### src/rtl/run_detect_fsm.sv
// run_detect_fsm: serial run-length detector with polarity filter and overlap control.
// Define RUN_DETECT_CNT_EN to build the saturating detection counter (det_cnt, cnt_clr).
module run_detect_fsm #(
  parameter int RUN_LEN = 2,
  parameter int CNT_W   = 8
) (
  input  logic             clk,
  input  logic             rst,
  input  logic             inp,
  input  logic             in_valid,
  input  logic [1:0]       mode,
  input  logic             overlap,
  input  logic             cnt_clr,
  output logic             outp,
  output logic             det_bit,
  output logic [CNT_W-1:0] det_cnt
);

  localparam int            RW      = $clog2(RUN_LEN + 1);
  localparam logic [RW-1:0] RUN_MAX = RW'(RUN_LEN);

  logic          last_bit_r;
  logic [RW-1:0] run_cnt_r;
  logic          outp_r;
  logic          det_bit_r;

  logic [RW-1:0] cnt_upd_s;
  logic [RW-1:0] run_cnt_nxt_s;
  logic          raw_s;
  logic          pass_s;
  logic          det_s;

  // Run-length update, raw match and restart decision for the current sample
  always_comb begin
    cnt_upd_s     = run_cnt_r;
    run_cnt_nxt_s = run_cnt_r;
    raw_s         = 1'b0;
    if ((run_cnt_r == {RW{1'b0}}) || (inp != last_bit_r)) begin
      cnt_upd_s = RW'(1);
    end else if (run_cnt_r == RUN_MAX) begin
      cnt_upd_s = RUN_MAX;
    end else begin
      cnt_upd_s = run_cnt_r + RW'(1);
    end
    if (in_valid) begin
      raw_s = (cnt_upd_s == RUN_MAX);
      // Non-overlapping mode restarts tracking even when the filter rejects the match
      if (raw_s && !overlap) begin
        run_cnt_nxt_s = {RW{1'b0}};
      end else begin
        run_cnt_nxt_s = cnt_upd_s;
      end
    end else begin
      raw_s         = 1'b0;
      run_cnt_nxt_s = run_cnt_r;
    end
  end

  // Polarity filter; mode 11 behaves like 00
  always_comb begin
    pass_s = 1'b1;
    case (mode)
      2'b01:   pass_s = inp;
      2'b10:   pass_s = ~inp;
      default: pass_s = 1'b1;
    endcase
    det_s = raw_s & pass_s;
  end

  // Run tracking state and registered detection outputs
  always_ff @(posedge clk or posedge rst) begin
    if (rst) begin
      last_bit_r <= 1'b0;
      run_cnt_r  <= {RW{1'b0}};
      outp_r     <= 1'b0;
      det_bit_r  <= 1'b0;
    end else begin
      if (in_valid) begin
        last_bit_r <= inp;
        run_cnt_r  <= run_cnt_nxt_s;
      end else begin
        last_bit_r <= last_bit_r;
        run_cnt_r  <= run_cnt_r;
      end
      outp_r <= det_s;
      if (det_s) begin
        det_bit_r <= inp;
      end else begin
        det_bit_r <= det_bit_r;
      end
    end
  end

  assign outp    = outp_r;
  assign det_bit = det_bit_r;

`ifdef RUN_DETECT_CNT_EN
  logic [CNT_W-1:0] det_cnt_r;

  // Saturating detection counter; clear wins over a same-edge increment
  always_ff @(posedge clk or posedge rst) begin
    if (rst) begin
      det_cnt_r <= {CNT_W{1'b0}};
    end else if (cnt_clr) begin
      det_cnt_r <= {CNT_W{1'b0}};
    end else if (det_s && (det_cnt_r != {CNT_W{1'b1}})) begin
      det_cnt_r <= det_cnt_r + CNT_W'(1);
    end else begin
      det_cnt_r <= det_cnt_r;
    end
  end

  assign det_cnt = det_cnt_r;
`else
  logic unused_cnt_clr_s;

  assign unused_cnt_clr_s = cnt_clr;
  assign det_cnt          = {CNT_W{1'b0}};
`endif

endmodule

### config.mk
export PLATFORM = ihp-sg13g2
export DESIGN_NAME = run_detect_fsm
export DESIGN_NICKNAME = d
export VERILOG_FILES = /design/src/rtl/run_detect_fsm.sv
export SDC_FILE = /design/constraint.sdc
export NUM_CORES = 1
export LEC_CHECK = 0
export BUFFER_PORTS_ARGS = -buffer_cell sg13g2_buf_2
export CORE_AREA = 18 18 81 84
export CTS_CLUSTER_DIAMETER = 100
export DETAILED_ROUTE_END_ITERATION = 8
export DIE_AREA = 0 0 99 102
export GPL_TIMING_DRIVEN = 0
export SLEW_MARGIN = 20
export SYNTH_ARGS = -nofsm -noshare
export SYNTH_HDL_FRONTEND = slang
export SYNTH_SLANG_ARGS = --single-unit
### constraint.sdc
create_clock -name clk -period 1 [get_ports clk]
set_clock_uncertainty 0.1 [all_clocks]
set_input_delay 0.15 -clock clk [delete_from_list [all_inputs] [get_ports clk]]
set_output_delay 0.15 -clock clk [all_outputs]
set_load 0.01 [all_outputs]
After elaboration in Yosys (flattened, before gate mapping)
Index checks and enable logic that the tools add are counted.
{"block": "word_totals", "out_inout_bits": 10, "ramBits": 0, "romBits": 0, "regBits": 5, "n_memories": 0, "in_bits": 8, "latch_bits": 0, "word_cells": 21}
{"block": "classes", "magnitude_cmp": 0, "eq_ne": 5, "n_reduce_logical": 4, "add_sub_neg": 1, "multipliers": 0, "div": 0, "mux": 5, "n_bitwise": 2, "shift": 0}
{"operator": "2-bit equality test (second input constant)", "count": 3}
{"operator": "2-bit 2-to-1 mux", "count": 3}
{"operator": "2-bit by 1-bit adder with 2-bit output (second input constant)", "count": 1}
{"operator": "2-bit by 1-bit equality test with 1-bit output (second input constant)", "count": 1}
{"operator": "2-bit zero test", "count": 1}
{"operator": "1-bit case mux with 2 select lines", "count": 1}
{"operator": "1-bit bitwise AND", "count": 1}
{"operator": "1-bit logical AND", "count": 1}
{"operator": "1-bit zero test", "count": 1}
{"operator": "1-bit logical OR", "count": 1}
{"operator": "1-bit 2-to-1 mux", "count": 1}
{"operator": "1-bit != test", "count": 1}
{"operator": "1-bit NOT", "count": 1}

Longest topological paths before layout
Gate-level depths: netlist of run 1.
{"block": "depth", "depth_word": 6, "ltp_mapped": 3, "ltp_nobuf": 3}

Worst setup path after synthesis of run 1
Ideal clock, no wire load.
{"block": "synth_path", "path_kind": "flip-flop to flip-flop", "startpoint": "register run_cnt_r[1]", "endpoint": "register det_bit_r (netlist: det_bit)", "path_buffers": 0, "slack_ns": 0.193, "period_less_slack_ns": 0.807, "arrival_ns": 0.575, "setup_ns": 0.132, "stages_incl_launch_ff": 4, "t_required_ns": 0.768, "cell_sequence": "dfrbpq_1 xor2_1 a21o_1 nand4_1"}
{"block": "synth_between", "elab_chain_cells": 6, "word_cells_on_any_way": 9, "classes_between": "1 x add/sub; 2 x eq/ne; 3 x mux; 1 x bitwise; 2 x reduce/logical"}
{"element": "from (decl)", "line_no": "23", "text": "logic [RW-1:0] run_cnt_r;"}
{"element": "from (signal assigned)", "line_no": "74", "text": "run_cnt_r <= {RW{1'b0}};"}
{"element": "from (signal assigned)", "line_no": "80", "text": "run_cnt_r <= run_cnt_nxt_s;"}
{"element": "from (signal assigned)", "line_no": "83", "text": "run_cnt_r <= run_cnt_r;"}
{"element": "2-bit by 1-bit adder with 2-bit output, or another cell as far along", "line_no": "43", "text": "cnt_upd_s = run_cnt_r + RW'(1);"}
{"element": "2-bit 2-to-1 mux / 1-bit logical OR (equally long branches)", "line_no": "40, 38"}
{"element": "2-bit 2-to-1 mux (*)", "line_no": "38", "text": "if ((run_cnt_r == {RW{1'b0}}) || (inp != last_bit_r)) begin"}
{"element": "2-bit equality test (*)", "line_no": "46", "text": "raw_s = (cnt_upd_s == RUN_MAX);"}
{"element": "1-bit 2-to-1 mux (*)", "line_no": "45", "text": "if (in_valid) begin"}
{"element": "1-bit bitwise AND (*)", "line_no": "67", "text": "det_s = raw_s & pass_s;"}
{"element": "to (signal assigned)", "line_no": "87", "text": "det_bit_r <= inp;"}
{"element": "to (signal assigned)", "line_no": "89", "text": "det_bit_r <= det_bit_r;"}
{"element": "to (decl)", "line_no": "25", "text": "logic det_bit_r;"}
Mark *: on every way between the ends. The rest lies on a longest branch, timed or not.
A chain may end at the register's enable or synchronous reset.

Worst setup path in the final report of run 1
Ends and elaborated chain as after synthesis.

==> results of run 1 <==
-- worst max-delay path: stages (launching register included) --
cell      delay (ps)
dfrbpq_1         220
xor2_1           210
a21o_1           150
nand4_1           90
-- per-layer routing --
metal   up-vias  global-route usage, %
Metal3        2                   3.16
Metal1      159                      -
Metal2      107                   4.04
Metal5        -                      0
Metal4        0                      0
-- flip-flops by register name, summed over array words and instances, names as in the netlist --
signal and count:
last_bit_r 1, det_bit 1, run_cnt_r 2, outp 1
-- worst max-delay path by stage --
stage | start | cells past startpoint | endpoint
after floorplan | run_cnt_r[1]$_DFFE_PP0P_ | 3 | det_bit$_DFFE_PP0P_
after global routing | run_cnt_r[1]$_DFFE_PP0P_ | 3 | det_bit$_DFFE_PP0P_
after detailed placement | run_cnt_r[1]$_DFFE_PP0P_ | 3 | det_bit$_DFFE_PP0P_
after CTS | run_cnt_r[1]$_DFFE_PP0P_ | 3 | det_bit$_DFFE_PP0P_
final | run_cnt_r[1]$_DFFE_PP0P_ | 3 | det_bit$_DFFE_PP0P_
after global placement | run_cnt_r[1]$_DFFE_PP0P_ | 3 | det_bit$_DFFE_PP0P_
-- report_power, final --
group          switching [mW]  internal (mW)
Clock                  0.0476         0.0617
Combinational          0.0566         0.0629
Sequential             0.0235          0.310
Total                   0.128          0.435
-- cell usage after synthesis, drive strengths merged --
library cell	instances	area share, %
a21oi	1	1.5
xor2	1	2.5
a21o	1	2.2
nand2	3	3.7
xnor2	1	2.5
o21ai	3	4.6
nand2b	2	3.1
dfrbpq	5	42
nand4	3	5.6
inv	2	1.9
nor2b	3	4.6
or3	1	2.2
mux2	3	9.6
and2	1	1.5
buf	8	9.9
nand3	1	1.5
tielo	1	1.2
-- metrics by stage --
| stage | utilization, % | setup slack, ps |
|---|---|---|
| 2_1_floorplan | - | 193 |
| 3_3_place_gp | 17.7 | 131 |
| 4_1_cts | 18.5 | 82.7 |
| 5_1_grt | 18.5 | 15.6 |
| 6_report | 18.5 | 85.6 |
| 3_5_place_dp | 17.7 | 94.6 |
-- area by class of cell --
type	count	area share (%)
plain buffers	8	7.82
flip-flops and latches	5	33.0
clock buffers	3	3.67
inverters	2	1.47
clock inverters	1	0.733
multi-input cells	24	35.7
tie cells	8	7.82
repair buffers	8	9.78
-- cells by family (layout without fill, tap and decap cells) --
family                    count (synthesis)  count (layout)  share of synthesized area (%)
AOI/OAI and AO/OA                         5               5                           8.36
xor gates and xnor gates                  2               2                           4.95
buffers and inverters                    10              22                           11.8
DFF                                       5               5                           41.8
muxes                                     3               3                           9.60
other                                     1               8                           1.24
and+or+nand+nor                          14              14                           22.3
==> reports/metrics.cfg, run 1 <==
[run_status]
status = finished clean

[routing]
routed-via-count = 268
first_iter_violations = 10
top_layer = Metal4
wl_metal2_um = 566
via_per_inst = 4.54
ant_nets = 0
routedWlPerCell_um = 19.3
wl_metal4_um = 2
first_pass_iters = 2
drc_errors = 0
metal3_length_um = 570
routed_wl_um = 1140

[floorplanning]
pin_count = 18
core_mm2 = 0.00401
die_area_mm2 = 0.0101
start_util_pct = 14.6
num_rows = 17
taps = 0
fp.dieH_um = 102
die_w_um = 99

[finish]
instances_no_fill = 59
area_delta_synth_final_pct = 26.6
stdcell_area_um2 = 742
final_layout_size_suffix_gt1_share_pct = 20.3
multiInputGateArea_um2 = 265
register_area_um2 = 245
nNetsFinal = 68
final_cell_mix = buf_2 (11), buf_1 (8), tielo (8)
n_antenna_cell = 0
final_common_cell = buf_2
fillCellCount = 304

[global_route]
grt_pass1_vias = 286
grt_max_degree = 9
grt_pass1_wl_um = 1840
grt.overflow.total = 0
antenna_found_initial = 0
grt.total_usage_pct = 1.78

[placed_design]
placed_cell_area_um2 = 709
hpwl_um = 1000
globalplace.congestion = 0.516
port_buffers = 8
placed_cells = 55

[flow_run]
cap_violations = 0

[timing]
whs_ps = 74.6
setup_viol = 0
setup_tns_ps = 0
relSlewSlack_pct = 92.8
timing.final.crit_share_pct = 91.4
final_max_slew_viol_count = 0
final-hold-violation-count = 0
clock.fmax_ghz = 1.09
period_needed_ps = 914
worst_slew_pin_slew_ps = 180
rsz0062_at_grt = false
drv_fanout = 0

[clock_network]
htree_levels = 1
clk_pin_slew_ps = 30
cts_tree = done
cts_resized = 0
numCtsBuffers = 3
cts_buffer_depth = 2
cts_root_buffer = buf_2
hold_buffers = 0
clock_sinks = 5
cts_setup_buffers = 0
clk_latency_ps = 140

[min_path]
min_delay_path_depth = 3
worstHoldPathType = input port to flip-flop
hold_end = run_cnt_r[1]$_DFFE_PP0P_
hold_start = overlap

[pwr]
p_total_uw = 563
power.leakage_nw = 204
max-vdd-ir-drop_v = 0.00220
power_density_mw_per_mm2 = 758

[critical_path]
end_kind = flip-flop
startpoint_type = flip-flop
reg2regPathDepth = 3
r2r_slack_ps = 90
crit_type = flip-flop to flip-flop
r2r_end = det_bit$_DFFE_PP0P_
cp.required_ps = 910
path_max_fanout = 4
r2r-start = run_cnt_r[1]$_DFFE_PP0P_
cp.arrival_ps = 820

[logic_synthesis]
yosysUniqueCellTypes = 18
ys.warnings.count = 1
synthCells = 40
avgSynthCellArea_um2 = 14.7
yosysSeqAreaShare_pct = 41.8
ys_ff_latch = 5
synth_area_um2 = 586

(Power assumes the default switching activity.)
==> run 2: changes to the inputs <==
REMOVE_ABC_BUFFERS = 1   (was not set)
clock period = 1.1 ns   (was 1 ns; I/O delays follow)
==> run 2 against run 1 <==
Power shrank 9.6%. Critical endpoint unchanged. Critical path type unchanged. Clock power shrank 7%. Wire length grew 0.44%.
==> reports/metrics.cfg, run 2 (synthesis results as in run 1) <==
[run_status]
status = finished clean

[timing]
clock.fmax_ghz = 1.09
rsz0062_at_grt = false
final-hold-violation-count = 0
relSlewSlack_pct = 92.8
worst_slew_pin_slew_ps = 181
worst_slack_ps = 184
setup_viol = 0
period_needed_ps = 916
setup_tns_ps = 0
final_max_slew_viol_count = 0
timing.final.crit_share_pct = 83.3
drv_fanout = 0

[floorplanning]
die_area_mm2 = 0.0101
fp.dieH_um = 102
taps = 0
core_mm2 = 0.00401
die_w_um = 99
start_util_pct = 14.6
pin_count = 18
num_rows = 17

[clock_network]
clk_pin_slew_ps = 40
clock_sinks = 5
numCtsBuffers = 3
hold_buffers = 0
cts_buffer_depth = 2
clk_latency_ps = 140
cts_root_buffer = buf_2
htree_levels = 1
cts_setup_buffers = 0
cts_tree = done
cts_resized = 0

[routing]
top_layer = Metal4
first_pass_iters = 4
wl_metal2_um = 539
via_per_inst = 5.10
first_iter_violations = 8
routedWlPerCell_um = 22.5
ant_nets = 0
wl_metal4_um = 4
drc_errors = 0
routed-via-count = 260
metal3_length_um = 601
routed_wl_um = 1150

[finish]
fillCellCount = 309
multiInputGateArea_um2 = 265
n_antenna_cell = 0
register_area_um2 = 245
nNetsFinal = 60
area_delta_synth_final_pct = 16.7
final_cell_mix = buf_2 (11), tielo (8), dfrbpq_1 (5)
regMostFlops = run_cnt_r
largest_reg_flops = 2
final_common_cell = buf_2
final_layout_size_suffix_gt1_share_pct = 23.5

[global_route]
grt_pass1_vias = 300
antenna_found_initial = 0
grt.total_usage_pct = 1.88
grt_max_degree = 9
grt_pass1_wl_um = 1900
grt.overflow.total = 0

[critical_path]
startpoint_type = flip-flop
path_max_fanout = 4
crit_type = flip-flop to flip-flop
end_kind = flip-flop
cp.arrival_ps = 830
cp.required_ps = 1010

[pwr]
power_density_mw_per_mm2 = 744
max-vdd-ir-drop_v = 0.00219
power.leakage_nw = 207
p_total_uw = 509

[min_path]
worstHoldPathType = input port to flip-flop

[flow_run]
cap_violations = 0

[placed_design]
preCtsSetupSlack_ps = 194
port_buffers = 8
hpwl_um = 989
globalplace.congestion = 0.545

-- run 2: cell types whose count changed in the layout (fill, tap and decap cells not counted) --
| cell | before | now |
|---|---|---|
| buf_1 | 8 | 0 |
-- run 2: critical path, stage by stage (launching register included) --
cell      delay [ps]
dfrbpq_1         230
xor2_1           220
a21o_1           150
nand4_1           90
-- run 2: per-stage QoR --
| stage | utilization (%) | cells | instance area [µm²] | hold slack (ps) |
|---|---|---|---|---|
| CTS | 17.1 | 51 | 684 | 92.5 |
| floorplan | - | 39 | 579 | 147 |
| detailed placement | 16.2 | 47 | 651 | 240 |
| global route | 17.1 | 51 | 684 | 89.6 |
| global placement | 16.2 | 47 | 651 | 225 |
| finish | 17.1 | 51 | 684 | 95.0 |
-- run 2: where the power goes --
group | total [mW] | internal [mW] | switching [mW]
sequential | 0.305 | 0.282 | 0.0232
combinational | 0.103 | 0.0528 | 0.0500
clock | 0.101 | 0.0561 | 0.0445
total | 0.509 | 0.391 | 0.118
-- run 2: path summary, 6_finish.rpt --
path | startpoint | endpoint | slack [ps] | cells past startpoint
setup / recovery | run_cnt_r[1]$_DFFE_PP0P_ | det_bit$_DFFE_PP0P_ | 180 | 3
hold / removal | overlap | run_cnt_r[1]$_DFFE_PP0P_ | 90 | 3
setup reg to reg | run_cnt_r[1]$_DFFE_PP0P_ | det_bit$_DFFE_PP0P_ | 180 | 3
hold reg to reg | run_cnt_r[1]$_DFFE_PP0P_ | run_cnt_r[1]$_DFFE_PP0P_ | 250 | 2
max in group asynchronous | rst | last_bit_r$_DFFE_PP0P_ | 660 | 2
min in group asynchronous | rst | det_bit$_DFFE_PP0P_ | 220 | 2
-- run 2: per-layer routing --
layer   GRT usage, %  vias up
Metal1             -      143
Metal5             0        -
Metal3          3.12        2
Metal2          4.51      115
Metal4             0        0
-- run 2: layout make-up --
cell class | count | area share (%)
Multi-Input combinational cell | 24 | 38.7
Sequential cell | 5 | 35.8
Timing Repair Buffer | 8 | 10.6
Tie cell | 8 | 8.49
Clock buffer | 3 | 3.98
Inverter | 2 | 1.59
Clock inverter | 1 | 0.796
==> run 3: changes to the inputs <==
clock period = 0.9 ns   (was 1.1 ns; I/O delays follow)
==> run 3 against run 2 <==
Worst setup slack lost 130 ps. Register-to-register slack lost 130 ps. Sequential power grew 21%. Final area grew 7.2%. Critical endpoint unchanged.
==> reports/metrics.cfg, run 3 (synthesis results as in run 1) <==
[run_status]
status = finished clean

[timing]
timing.final.crit_share_pct = 93.5
drv_fanout = 0
final_max_slew_viol_count = 0
final-hold-violation-count = 0
clock.fmax_ghz = 1.19
setup_viol = 0
whs_ps = 68.3
period_needed_ps = 842
setup_tns_ps = 0
worst_slew_pin_slew_ps = 167
relSlewSlack_pct = 93.3
worst_slack_ps = 58.4

[clock_network]
clk_pin_slew_ps = 40
htree_levels = 1
clk_latency_ps = 140
cts_buffer_depth = 2
cts_tree = done
numCtsBuffers = 3
clock_sinks = 5
cts_root_buffer = buf_2
hold_buffers = 0

[routing]
routed-via-count = 279
via_per_inst = 4.98
wl_metal2_um = 599
first_iter_violations = 4
first_pass_iters = 4
routedWlPerCell_um = 21.7
metal3_length_um = 603
routed_wl_um = 1210
wl_metal4_um = 11
ant_nets = 0
drc_errors = 0

[global_route]
grt_pass1_vias = 305
antenna_found_initial = 0
grt_max_degree = 9
grt_pass1_wl_um = 1940
grt.total_usage_pct = 1.91
grt.overflow.total = 0

[finish]
final_cell_mix = buf_2 (11), tielo (8), buf_1 (5)
largest_reg_flops = 2
nNetsFinal = 65
stdcell_area_um2 = 733
final_common_cell = buf_2
n_antenna_cell = 0
final_layout_size_suffix_gt1_share_pct = 28.6
instances_no_fill = 56
regMostFlops = run_cnt_r
area_delta_synth_final_pct = 25.1
fin_util_pct = 18.3

[critical_path]
cp.required_ps = 810
end_kind = flip-flop
path_cells = xor2_1 > a21o_1 > nand4_1
startpoint_type = flip-flop
r2r-start = run_cnt_r[1]$_DFFE_PP0P_
crit_start = run_cnt_r[1]$_DFFE_PP0P_
slowest_stage = dfrbpq_2
cp.arrival_ps = 760
crit_type = flip-flop to flip-flop
path_max_fanout = 4
critPathMaxStageDelay_ps = 200

[floorplanning]
start_util_pct = 14.6
fp.dieH_um = 102
die_w_um = 99
taps = 0
core_mm2 = 0.00401
pin_count = 18
die_area_mm2 = 0.0101
num_rows = 17

[flow_run]
cap_violations = 0

[placed_design]
port_buffers = 8
globalplace.congestion = 0.545
hpwl_um = 989
preCtsSetupSlack_ps = -5.56
placed_cells = 47
placed_cell_area_um2 = 651

[pwr]
max-vdd-ir-drop_v = 0.00296
p_total_uw = 660
power_density_mw_per_mm2 = 900
power.leakage_nw = 204

[min_path]
hold_start = overlap
worstHoldPathType = input port to flip-flop

[run 3: cell types whose count changed in the layout (fill, tap and decap cells not counted)]
cell      delta
nand2_1      -1
a21oi_2      +1
a21oi_1      -1
nand2_2      +1
dfrbpq_2     +2
dfrbpq_1     -2
buf_1        +5
[run 3: final timing paths]
kind	to	slack (ps)	cells after the start
min reg2reg	run_cnt_r[1]$_DFFE_PP0P_	270	3
max reg2reg	det_bit$_DFFE_PP0P_	60	3
min	run_cnt_r[1]$_DFFE_PP0P_	70	3
min in group asynchronous	det_bit$_DFFE_PP0P_	190	2
max	det_bit$_DFFE_PP0P_	60	3
max in group asynchronous	last_bit_r$_DFFE_PP0P_	490	2
[run 3: where the power goes]
part	switching, mW	internal [mW]	total [mW]
combinational	0.0810	0.0859	0.167
sequential	0.0206	0.349	0.370
clock	0.0544	0.0686	0.123
[run 3: cell type report]
cell class,instances,area [µm²]
Multi-Input combinational cell,24,274
Clock buffer,3,27.2
Inverter,2,10.9
Tie cell,8,58.1
Sequential cell,5,249
Clock inverter,1,5.44
Timing Repair Buffer,13,109
Fill cell,304,3280
[run 3: repair_timing]
action | in CTS | in global routing
setup buffers | 1 | 4
endpoints found under the hold margin | 0 | 0
pin swaps | 1 | 1
gates resized for setup | 1 | 3
endpoints found under the setup margin | 1 | 2
[run 3: routing by layer]
layer	part of all wire [%]	track usage, %	vias to the layer above
Metal5	0	0	-
Metal4	0.91	0	0
Metal3	50	3.12	4
Metal2	49	4.65	122
Metal1	-	-	153
[run 3: critical path: cells and delay by family (launching register included)]
kind,cells,cell delay [ps]
flops,1,200
compound gates,1,150
xor+xnor,1,180
simple gates,1,90
